--- config.mk ---
export PLATFORM = ihp-sg13g2
export DESIGN_NAME = if_stage
export DESIGN_NICKNAME = d
export VERILOG_FILES = /design/src/rtl/mips_pkg.sv /design/src/rtl/if_decode.sv /design/src/rtl/if_stage.sv
export SDC_FILE = /design/constraint.sdc
export NUM_CORES = 1
export LEC_CHECK = 0
export BUFFER_PORTS_ARGS = -buffer_cell sg13g2_buf_2
export CORE_MARGIN = 20
export CORE_UTILIZATION = 35
export DETAILED_ROUTE_END_ITERATION = 6
export PLACE_DENSITY = 0.6
export SYNTH_ARGS = -nofsm -noshare
export SYNTH_HDL_FRONTEND = slang
export SYNTH_SLANG_ARGS = --single-unit
--- constraint.sdc ---
create_clock -name clk -period 2.4 [get_ports clk]
set_input_delay 0.24 -clock clk [delete_from_list [all_inputs] [get_ports clk]]
set_output_delay 0.24 -clock clk [all_outputs]
set_load 0.02 [all_outputs]
--- src/rtl/mips_pkg.sv ---
// rtl/mips_pkg.sv - shared types and constants for the MIPS fetch path
// Purpose: instruction type codes, opcode constants and fetch FSM state encoding.
// Ports: none (package).
package mips_pkg;

  typedef enum logic [1:0] {
    IT_R    = 2'd0,
    IT_J    = 2'd1,
    IT_HALT = 2'd2,
    IT_I    = 2'd3
  } instr_type_e;

  localparam logic [5:0] OP_RTYPE = 6'h00;
  localparam logic [5:0] OP_J     = 6'h02;
  localparam logic [5:0] OP_JAL   = 6'h03;

  typedef enum logic [1:0] {
    S_FETCH = 2'd0,
    S_FULL  = 2'd1,
    S_DROP  = 2'd2,
    S_HALT  = 2'd3
  } if_state_e;

endpackage

--- src/rtl/if_decode.sv ---
// rtl/if_decode.sv - combinational split of an instruction word into fields
// Purpose: field extraction plus instruction-type classification.
// Ports: instr (32b word in); opcode/rs/rt/rd/sa/funct/instr_address/immediate fields out; itype out.
module if_decode
  import mips_pkg::*;
#(
  parameter logic [5:0] HALT_OPCODE = 6'h3F
) (
  input  logic [31:0]  instr,
  output logic [5:0]   opcode,
  output logic [4:0]   rs,
  output logic [4:0]   rt,
  output logic [4:0]   rd,
  output logic [4:0]   sa,
  output logic [5:0]   funct,
  output logic [25:0]  instr_address,
  output logic [15:0]  immediate,
  output instr_type_e  itype
);

  assign opcode        = instr[31:26];
  assign rs            = instr[25:21];
  assign rt            = instr[20:16];
  assign rd            = instr[15:11];
  assign sa            = instr[10:6];
  assign funct         = instr[5:0];
  assign instr_address = instr[25:0];
  assign immediate     = instr[15:0];

  always_comb begin
    itype = IT_I;
    if (opcode == OP_RTYPE)
      itype = IT_R;
    else if (opcode == OP_J || opcode == OP_JAL)
      itype = IT_J;
    else if (opcode == HALT_OPCODE)
      itype = IT_HALT;
  end

endmodule

--- src/rtl/if_stage.sv ---
// rtl/if_stage.sv - instruction fetch stage with IF/ID pipeline register
// Purpose: PC register, fetch FSM over a one-outstanding req/ack memory port, one-entry skid buffer, IF/ID register.
// Ports: clk, rst_n; imem_req/imem_addr/imem_ack/imem_rdata memory port; stall, redirect_valid/redirect_pc from ID;
//        id_valid, id_pc, decoded fields and InstructionType to ID; halted status.
module if_stage
  import mips_pkg::*;
#(
  parameter logic [31:0] RESET_PC    = 32'h0000_0000,
  parameter logic [5:0]  HALT_OPCODE = 6'h3F
) (
  input  logic         clk,
  input  logic         rst_n,
  output logic         imem_req,
  output logic [31:0]  imem_addr,
  input  logic         imem_ack,
  input  logic [31:0]  imem_rdata,
  input  logic         stall,
  input  logic         redirect_valid,
  input  logic [31:0]  redirect_pc,
  output logic         id_valid,
  output logic [31:0]  id_pc,
  output logic [5:0]   opcode,
  output logic [4:0]   rs,
  output logic [4:0]   rt,
  output logic [4:0]   rd,
  output logic [4:0]   sa,
  output logic [5:0]   funct,
  output logic [25:0]  instr_address,
  output logic [15:0]  Adress_Immediate,
  output logic [1:0]   InstructionType,
  output logic         halted
);

  if_state_e   state, state_nxt;
  logic [31:0] pc;
  logic [31:0] drop_addr;   // address of the request being discarded after a redirect
  logic        skid_valid;
  logic [31:0] skid_word;
  logic [31:0] skid_pc;

  logic        fetch_ack, id_loadable, load_mem, load_skid, to_skid, id_load;
  logic [31:0] word_in, pc_in;

  logic [5:0]  dec_opcode, dec_funct;
  logic [4:0]  dec_rs, dec_rt, dec_rd, dec_sa;
  logic [25:0] dec_addr;
  logic [15:0] dec_imm;
  instr_type_e dec_type;

  // The old address is held in S_DROP so the memory sees a stable request until it acks.
  assign imem_req  = rst_n && (state == S_FETCH || state == S_DROP);
  assign imem_addr = (state == S_DROP) ? drop_addr : pc;
  assign halted    = (state == S_HALT);

  assign fetch_ack   = (state == S_FETCH) && imem_ack;
  assign id_loadable = !id_valid || !stall;
  assign load_mem    = fetch_ack && id_loadable;
  assign load_skid   = (state == S_FULL) && skid_valid && id_loadable;
  assign to_skid     = fetch_ack && !id_loadable;
  assign id_load     = load_mem || load_skid;
  assign word_in     = load_skid ? skid_word : imem_rdata;
  assign pc_in       = load_skid ? skid_pc : pc;

  if_decode #(.HALT_OPCODE(HALT_OPCODE)) u_decode (
    .instr         (word_in),
    .opcode        (dec_opcode),
    .rs            (dec_rs),
    .rt            (dec_rt),
    .rd            (dec_rd),
    .sa            (dec_sa),
    .funct         (dec_funct),
    .instr_address (dec_addr),
    .immediate     (dec_imm),
    .itype         (dec_type)
  );

  always_comb begin
    state_nxt = state;
    if (redirect_valid) begin
      // An unacked request must still be drained; an ack this cycle completes it.
      if ((state == S_FETCH || state == S_DROP) && !imem_ack)
        state_nxt = S_DROP;
      else
        state_nxt = S_FETCH;
    end else begin
      case (state)
        S_FETCH: if (imem_ack)
                   state_nxt = to_skid ? S_FULL : ((dec_type == IT_HALT) ? S_HALT : S_FETCH);
        S_FULL:  if (load_skid)
                   state_nxt = (dec_type == IT_HALT) ? S_HALT : S_FETCH;
        S_DROP:  if (imem_ack) state_nxt = S_FETCH;
        S_HALT:  state_nxt = S_HALT;
        default: state_nxt = S_FETCH;
      endcase
    end
  end

  always_ff @(posedge clk) begin
    if (!rst_n) begin
      state            <= S_FETCH;
      pc               <= RESET_PC;
      drop_addr        <= '0;
      skid_valid       <= 1'b0;
      skid_word        <= '0;
      skid_pc          <= '0;
      id_valid         <= 1'b0;
      id_pc            <= '0;
      opcode           <= '0;
      rs               <= '0;
      rt               <= '0;
      rd               <= '0;
      sa               <= '0;
      funct            <= '0;
      instr_address    <= '0;
      Adress_Immediate <= '0;
      InstructionType  <= '0;
    end else begin
      state <= state_nxt;
      if (redirect_valid) begin
        pc         <= redirect_pc & 32'hFFFF_FFFC;
        skid_valid <= 1'b0;
        id_valid   <= 1'b0;
        if (state == S_FETCH)
          drop_addr <= pc;
      end else begin
        if (fetch_ack)
          pc <= pc + 32'd4;
        if (to_skid) begin
          skid_valid <= 1'b1;
          skid_word  <= imem_rdata;
          skid_pc    <= pc;
        end else if (load_skid) begin
          skid_valid <= 1'b0;
        end
        if (id_load) begin
          id_valid         <= 1'b1;
          id_pc            <= pc_in;
          opcode           <= dec_opcode;
          rs               <= dec_rs;
          rt               <= dec_rt;
          rd               <= dec_rd;
          sa               <= dec_sa;
          funct            <= dec_funct;
          instr_address    <= dec_addr;
          Adress_Immediate <= dec_imm;
          InstructionType  <= dec_type;
        end else if (!stall) begin
          id_valid <= 1'b0;
        end
      end
    end
  end

endmodule
==> impl_metrics.yaml, run 1 <==
status:
  status: "finished with violations"
  violations: "max-fanout violations"
clock_tree:
  cts_buffers: 49
  cts_tree: "built"
  cts_buffer_depth: 3
  hold_buffers: 0
  clock-root-buffer: "buf_8"
  ctsResizeCount: 0
  clk_pin_slew_ns: 0.03
  cts.sinks: 190
  h-tree-depth: 5
  insertion_delay_ns: 0.37
  postCtsSetupRepairBufs: 0
global_routing:
  grt_remaining_overflow: 0
  grt_use_total: 0.06933
  top_usage_layer: "Metal2"
  metal3_usage: 0.1171
  metal2_usage: 0.1649
  grt_use_metal4: 0
  grt_max_degree: 17
  grt_pass1_vias: 8671
  antenna_found_initial: 0
  grt_pass1_wl_um: 59360
power_and_ir_drop:
  power.density_nw_per_um2: 351.0
  total_power_mw: 8.064
  switching_share: 0.1753
  power_frac_seq: 0.555
  p_clk_frac: 0.371
  p_leak_nw: 1931
  switchingPower_mw: 1.413
  vdd_ir_drop_max_mv: 17.19
  combPwrFrac: 0.074
  internal_power_mw: 6.648
min_path:
  hp-class: "primary input to flop"
  hold_start: "imem_rdata[23]"
logic_synthesis:
  synth.distinct_cells: 34
  synth_simple_gate_area_frac: 0.2283
  synthCells: 1148
  yosysSeqAreaShare: 0.4966
  synth_compound_area_frac: 0.1007
  synth_comb_area_leader: "simple AND/OR/NAND/NOR gates"
  synth.mux.area_fraction: 0.08422
  synth_warnings: 1
  synth_area_um2: 18740
  synth_xor_area_frac: 0.008519
  yosys_register_bits: 190
  syn-mean-instance-area_um2: 16.33
finish:
  fin_area_um2: 22970
  final_common_cell: "buf_2"
  instances_no_fill: 1556
  drive_gt1_frac: 0.1780
  nFillCells: 3258
  antennaDiodeCount: 0
  layout_common_cells: "buf_2 (213), dfrbpq_1 (190), tiehi (190), nand2_1 (181), a21oi_1 (174)"
  final_core_util: 0.4387
  final_nets: 1625
  syn_to_final_growth_pct: 22.57
sta:
  slew_violations: 0
  fin_worst_skew_ns: 0.005451
  finalHoldViolCount: 0
  final.period_utilization: 0.8437
  setup_slack_ns: 0.3750
  totalNegativeSetupSlack_ns: 0
  period_needed_ns: 2.025
  relSlewSlack: 0.8179
  worst_pin_slew_ns: 0.4565
  setup_viol_count_final: 0
  rsz0062_at_grt: "false"
  whs_ns: 0.04531
  drv_fanout: 1
  max_clock_freq_mhz: 493.8
placed_design:
  port_buffers: 205
  dp_hpwl_um: 31300
  dp_cells: 1505
  placed_cell_area_um2: 21460
  gp_congestion: 0.5161
  dp_slack_ns: 0.5675
route:
  firstDrtPassIters: 4
  postRouteAntennaNets: 0
  wl_per_cell_um: 25.43
  wl_um: 39560
  vias: 8319
  drtIter0Drc: 355
  vias_per_cell: 5.346
  drc: 0
die:
  well_tap_count: 0
  core_area_um2: 52360
  die_area_um2: 73660
  die_h_um: 271.4
  ioPinCount: 212
  initial_core_util: 0.3579
  die_w_um: 271.4
  rows: 60
worst_setup_path:
  r2r_start: "state[1]$_SDFFE_PN0P_"
  crit_start: "state[0]$_SDFFE_PN0P_"
  start_kind: "flop"
  crit_path_end_kind: "output pin"
  critPathArrivalTime_ns: 1.78
  regToRegSetupSlack_ns: 0.66
  required_ns: 2.16
  crit_fanout: 8
  path_class: "flop to output pin"
job:
  maxCapViolations: 0
final timing paths:
kind,end,depth (start not counted)
hold / removal,skid_word[23]$_SDFFE_PN0P_,3
hold reg to reg,id_pc[27]$_SDFFE_PN0P_,2
setup / recovery,imem_addr[18],6
setup reg to reg,sa[1]$_SDFFE_PN0P_,8
layout make-up:
cell class              instances  area, µm²  share of cell area
clock buffers                  49       1504             0.06547
clock inverters                 2      10.89           0.0004739
inverters                      12      65.32            0.002843
multi-input cells             782       7904              0.3440
flip-flops and latches        190       9308              0.4051
tie cells                     194       1408             0.06129
repair buffers                327       2774              0.1208
registers in the layout, indices dropped and copies added (netlist names), 5 cells and up:
signal	count
instr_address	5
pc	30
opcode	6
id_pc	30
drop_addr	30
funct	5
skid_word	32
skid_pc	30
metal layers:
layer,wire length (µm),vias to the layer above
Metal2,20760,3701
Metal1,-,4549
Metal5,0,-
Metal4,324,0
Metal3,18480,69
cell usage after synthesis:
cell type	count	share of area
a21oi_1	174	0.084
a21oi_2	1	0.00077
a221oi_1	2	0.0015
a22oi_1	1	0.00058
and2_1	6	0.0029
and3_1	7	0.0047
and3_2	1	0.00068
and4_1	14	0.011
buf_1	100	0.039
buf_2	47	0.023
buf_4	6	0.0046
buf_8	9	0.011
dfrbpq_1	190	0.50
inv_1	12	0.0035
mux2_1	87	0.084
nand2_1	181	0.070
nand2b_1	167	0.081
nand3_1	28	0.014
nand4_1	6	0.0035
nor2_1	17	0.0066
nor2_2	1	0.00058
nor2b_1	4	0.0019
nor3_1	18	0.0087
nor3_2	1	0.00087
nor4_1	4	0.0023
nor4_2	9	0.010
o21ai_1	28	0.014
or2_1	1	0.00048
or3_1	9	0.0061
or4_1	4	0.0031
tiehi	1	0.00039
tielo	1	0.00039
xnor2_1	7	0.0054
xor2_1	4	0.0031
cell families after synthesis:
group	count (synthesis)
AOI/OAI and AO/OA	206
xor gates and xnor gates	11
buffers and inverters	174
DFF	190
muxes	87
other	2
and+or+nand+nor	478
worst max-delay path, cell delays in order (launching register included):
cell	delay, ns
dfrbpq_1	0.22
buf_1	0.13
nor2_1	0.32
buf_2	0.25
buf_2	0.18
mux2_1	0.20
buf_2	0.11
power by group through the flow:
stage / Sequential [mW] / Clock, mW / Combinational, mW
after floorplan: 4.50 / 0 / 0.414
after global placement: 4.51 / 0 / 0.597
after detailed placement: 4.52 / 0 / 0.600
after CTS: 4.48 / 3.05 / 0.603
after global routing: 4.48 / 3.18 / 0.660
final: 4.48 / 2.99 / 0.597
No activity file was read; power rests on OpenSTA's default activity.
==> inputs of run 2 (changes only) <==
clock period = 2.1 ns   (was 2.4 ns; I/O delays follow)
==> run 2 against run 1 <==
The flow still finishes with violations (max-fanout violations). Design area is 2.3% higher. Die area stayed put. Sequential cell count stayed put. Sequential power is 14% higher. Clock skew is 0.0066 ns higher. Core utilization is 0.99 points higher. Routed wire length is 1.7% higher. Largest power group unchanged.
==> impl_metrics.yaml, run 2 (synthesized netlist as in run 1, its figures left out) <==
status:
  status: "finished with violations"
  violations: "max-fanout violations"
die:
  well_tap_count: 0
  initial_core_util: 0.3579
  die_w_um: 271.4
  core_area_um2: 52360
  die_h_um: 271.4
  ioPinCount: 212
  rows: 60
  die_area_um2: 73660
global_routing:
  grt_remaining_overflow: 0
  grt_pass1_vias: 8991
  grt_pass1_wl_um: 61040
  antenna_found_initial: 0
  grt_use_total: 0.07087
  grt_max_degree: 17
power_and_ir_drop:
  combPwrFrac: 0.078
  power.density_nw_per_um2: 394.0
  total_power_mw: 9.257
  power_frac_seq: 0.552
  internal_power_mw: 7.628
  switching_share: 0.1758
  p_leak_nw: 1913
  p_clk_frac: 0.370
  switchingPower_mw: 1.627
  vdd_ir_drop_max_mv: 5.123
finish:
  regArea_um2: 9308
  largest_reg_flops: 32
  final_common_cell: "buf_2"
  fin_area_um2: 23490
  largest_register: "skid_word"
  layout_common_cells: "buf_2 (208), dfrbpq_1 (190), tiehi (190), nand2_1 (181), a21oi_1 (174)"
  drive_gt1_frac: 0.1721
  instances_no_fill: 1592
  nFillCells: 3213
  multiInputGateArea_um2: 7904
  syn_to_final_growth_pct: 25.35
  antennaDiodeCount: 0
  final_nets: 1661
sta:
  final.period_utilization: 0.9025
  relSlewSlack: 0.8235
  totalNegativeSetupSlack_ns: 0
  setup_viol_count_final: 0
  max_clock_freq_mhz: 527.6
  rsz0062_at_grt: "false"
  finalHoldViolCount: 0
  period_needed_ns: 1.895
  slew_violations: 0
  worst_pin_slew_ns: 0.4426
  drv_fanout: 1
  fin_worst_skew_ns: 0.01204
  setup_slack_ns: 0.2047
route:
  wl_um: 40250
  vias: 8535
  vias_per_cell: 5.361
  metal4_length_um: 917
  drc: 0
  wl_metal3_um: 18460
  wl_metal2_um: 20860
  drtIter0Drc: 370
  postRouteAntennaNets: 0
  wl_per_cell_um: 25.28
  firstDrtPassIters: 4
worst_setup_path:
  crit_fanout: 8
  path_class: "flop to output pin"
  crit_path_end_kind: "output pin"
  start_kind: "flop"
  required_ns: 1.89
  critPathArrivalTime_ns: 1.69
placed_design:
  dp_slack_ns: 0.3994
  dp_cells: 1515
  placed_cell_area_um2: 21550
  gp_congestion: 0.5121
  port_buffers: 205
  dp_hpwl_um: 31430
clock_tree:
  cts_buffers: 49
  insertion_delay_ns: 0.38
  cts.sinks: 190
  cts_tree: "built"
  cts_buffer_depth: 3
  clock-root-buffer: "buf_8"
  clk_pin_slew_ns: 0.03
  h-tree-depth: 5
min_path:
  hp-class: "primary input to flop"
job:
  maxCapViolations: 0
==> run 2: worst max-delay path: stages (launching register included) <==
cell      delay (ns)
dfrbpq_1        0.24
buf_1           0.17
nor2_1          0.11
buf_2           0.17
buf_4           0.16
buf_1           0.16
mux2_1          0.20
buf_2           0.11
==> run 2: through the flow <==
step                utilization  hold slack [ns]
global placement         0.4115           0.2907
CTS                      0.4480        0.0002962
global route             0.4487         0.001301
floorplan                     -           0.2829
detailed placement       0.4115           0.2924
finish                   0.4487          0.03060
==> run 2: final cells by class <==
cell class,count,share of cell area
inverters,12,0.002780
clock inverters,2,0.0004634
tie cells,194,0.05993
flip-flops and latches,190,0.3962
clock buffers,49,0.06402
multi-input cells,782,0.3364
repair buffers,363,0.1402
==> run 2: final timing paths <==
check             slack [ns]  cells past startpoint                      to              startpoint
setup / recovery        0.20                      7           imem_addr[16]   state[0]$_SDFFE_PN0P_
hold / removal          0.03                      3      pc[2]$_SDFFE_PN0P_          redirect_pc[2]
setup reg to reg        0.47                      7     pc[23]$_SDFFE_PN0P_      pc[2]$_SDFFE_PN0P_
hold reg to reg         0.30                      2  id_pc[30]$_SDFFE_PN0P_  id_pc[30]$_SDFFE_PN0P_
==> run 2: what timing repair did <==
action                                  in CTS  in global routing
setup buffers                                0                  0
hold endpoints to repair                    24                  2
endpoints found under the setup margin       0                  2
hold buffers                                24                  2
resized for setup                            0                  1
==> run 2: metal layers <==
metal	global-route usage	vias up	part of all wire
Metal5	0	-	0
Metal4	0.002174	0	0.023
Metal3	0.1162	109	0.46
Metal2	0.1708	3798	0.52
Metal1	-	4628	-
==> run 2: power by group through the flow <==
| stage | clock network (mW) | logic, mW | registers, mW |
|---|---|---|---|
| 6_report | 3.42 | 0.722 | 5.11 |
| 4_1_cts | 3.48 | 0.725 | 5.11 |
| 3_3_place_gp | 0 | 0.687 | 5.15 |
| 5_1_grt | 3.64 | 0.798 | 5.12 |
| 3_5_place_dp | 0 | 0.693 | 5.16 |
| 2_1_floorplan | 0 | 0.473 | 5.14 |
==> inputs of run 3 (changes only) <==
CTS_BUF_LIST = sg13g2_buf_8   (was not set)
==> run 3 against run 2 <==
The flow still finishes with violations (max-fanout violations). First-iteration DRC count is 10% higher. Highest routed layer unchanged. Worst setup slack better by 0.048 ns. Largest cell class unchanged. Register-to-register slack hardly changed. Routed wire length is 1.2% lower. Sequential share of layout area is 1.4 points higher. Sequential power hardly changed. Die area stayed put. Critical path depth stayed put.
==> impl_metrics.yaml, run 3 (synthesized netlist as in run 1, its figures left out) <==
route:
  postRouteAntennaNets: 0
  firstDrtPassIters: 4
  wl_per_cell_um: 25.40
  vias: 8431
  vias_per_cell: 5.384
  drc: 0
  wl_um: 39770
  drtIter0Drc: 408
global_routing:
  grt_pass1_wl_um: 60000
  antenna_found_initial: 0
  grt_use_metal4: 0.002174
  top_usage_layer: "Metal2"
  grt_use_total: 0.06980
  metal2_usage: 0.1664
  grt_remaining_overflow: 0
  grt_pass1_vias: 8849
  metal3_usage: 0.1159
  grt_max_degree: 17
finish:
  fin_area_um2: 22720
  final_core_util: 0.4338
  final_nets: 1635
  largest_register: "skid_word"
  largest_reg_flops: 32
  final_common_cell: "buf_2"
  syn_to_final_growth_pct: 21.20
  layout_common_cells: "buf_2 (209), dfrbpq_1 (190), tiehi (190), nand2_1 (181), a21oi_1 (174)"
  drive_gt1_frac: 0.1750
  antennaDiodeCount: 0
worst_setup_path:
  critPathArrivalTime_ns: 1.64
  endpoint: "imem_addr[16]"
  start_kind: "flop"
  crit_path_end_kind: "output pin"
  r2r_cells: 8
  r2r-end: "funct[1]$_SDFFE_PN0P_"
  r2r_start: "state[1]$_SDFFE_PN0P_"
  crit_fanout: 8
  path_class: "flop to output pin"
  regToRegSetupSlack_ns: 0.46
  crit_start: "state[0]$_SDFFE_PN0P_"
  required_ns: 1.89
power_and_ir_drop:
  power_frac_seq: 0.596
  switching_share: 0.1785
  internal_power_mw: 7.051
  power.density_nw_per_um2: 377.9
  p_clk_frac: 0.324
  combPwrFrac: 0.080
  vdd_ir_drop_max_mv: 3.555
  p_leak_nw: 1938
  switchingPower_mw: 1.532
clock_tree:
  postCtsSetupRepairBufs: 0
  cts.sinks: 190
  cts_tree: "built"
  h-tree-depth: 5
  hold_buffers: 0
  insertion_delay_ns: 0.31
  ctsResizeCount: 0
  cts_buffers: 49
  clk_pin_slew_ns: 0.03
  cts_buffer_depth: 3
  clock-root-buffer: "buf_8"
sta:
  final.period_utilization: 0.8799
  setup_viol_count_final: 0
  period_needed_ns: 1.848
  max_clock_freq_mhz: 541.2
  slew_violations: 0
  worst_pin_slew_ns: 0.4413
  finalHoldViolCount: 0
  relSlewSlack: 0.8240
  fin_worst_skew_ns: 0.007295
  drv_fanout: 1
  totalNegativeSetupSlack_ns: 0
  rsz0062_at_grt: "false"
placed_design:
  gp_congestion: 0.5121
  dp_hpwl_um: 31430
  port_buffers: 205
  placed_cell_area_um2: 21550
die:
  rows: 60
  die_area_um2: 73660
  well_tap_count: 0
  initial_core_util: 0.3579
  core_area_um2: 52360
  die_h_um: 271.4
  die_w_um: 271.4
  ioPinCount: 212
status:
  status: "finished with violations"
  violations: "max-fanout violations"
min_path:
  hp-class: "primary input to flop"
job:
  maxCapViolations: 0
[run 3: how the worst min path moves through the flow]
stage | start | to | slack [ns] | cells after the start
after CTS | imem_rdata[21] | skid_word[21]$_SDFFE_PN0P_ | 0.05 | 3
after detailed placement | id_pc[31]$_SDFFE_PN0P_ | id_pc[31]$_SDFFE_PN0P_ | 0.29 | 2
after global placement | skid_word[16]$_SDFFE_PN0P_ | skid_word[16]$_SDFFE_PN0P_ | 0.29 | 2
after global routing | imem_rdata[2] | skid_word[2]$_SDFFE_PN0P_ | 0.05 | 3
after floorplan | skid_word[0]$_SDFFE_PN0P_ | skid_word[0]$_SDFFE_PN0P_ | 0.28 | 2
final | imem_rdata[6] | skid_word[6]$_SDFFE_PN0P_ | 0.08 | 3
[run 3: per-layer routing]
layer   vias up  wire (µm)
Metal4        0        710
Metal3       89      18440
Metal5        -          0
Metal1     4585          -
Metal2     3757      20630
[run 3: stage by stage]
step / hold WS, ns / worst slack (ns) / power (mW) / cells
5_1_grt: 0.04795 / 0.05623 / 8.863 / 1566
2_1_floorplan: 0.2829 / 0.8477 / 5.614 / 1340
4_1_cts: 0.04681 / 0.2059 / 8.639 / 1566
3_3_place_gp: 0.2907 / 0.4369 / 5.842 / 1515
3_5_place_dp: 0.2924 / 0.3994 / 5.851 / 1515
6_report: 0.08135 / 0.2522 / 8.584 / 1566
[run 3: critical path, stage by stage (launching register included)]
cell and delay, ns:
dfrbpq_1 0.23, buf_1 0.16, nor2_1 0.11, buf_2 0.17, buf_2 0.18, buf_1 0.17
mux2_1 0.20, buf_2 0.11
[run 3: power groups by stage]
stage | Clock [mW] | Sequential [mW] | Combinational, mW
2_1_floorplan | 0 | 5.14 | 0.473
3_3_place_gp | 0 | 5.15 | 0.687
3_5_place_dp | 0 | 5.16 | 0.693
4_1_cts | 2.83 | 5.11 | 0.696
5_1_grt | 2.98 | 5.12 | 0.763
6_report | 2.78 | 5.11 | 0.689
[run 3: area by class of cell]
cell class                 count  area, µm²
clock buffer                  49       1156
clock inverter                 2      10.89
fill                        3285      29650
inverter                      12      65.32
multi-input combinational    782       7904
sequential                   190       9308
tie                          194       1408
timing repair buffer         337       2865
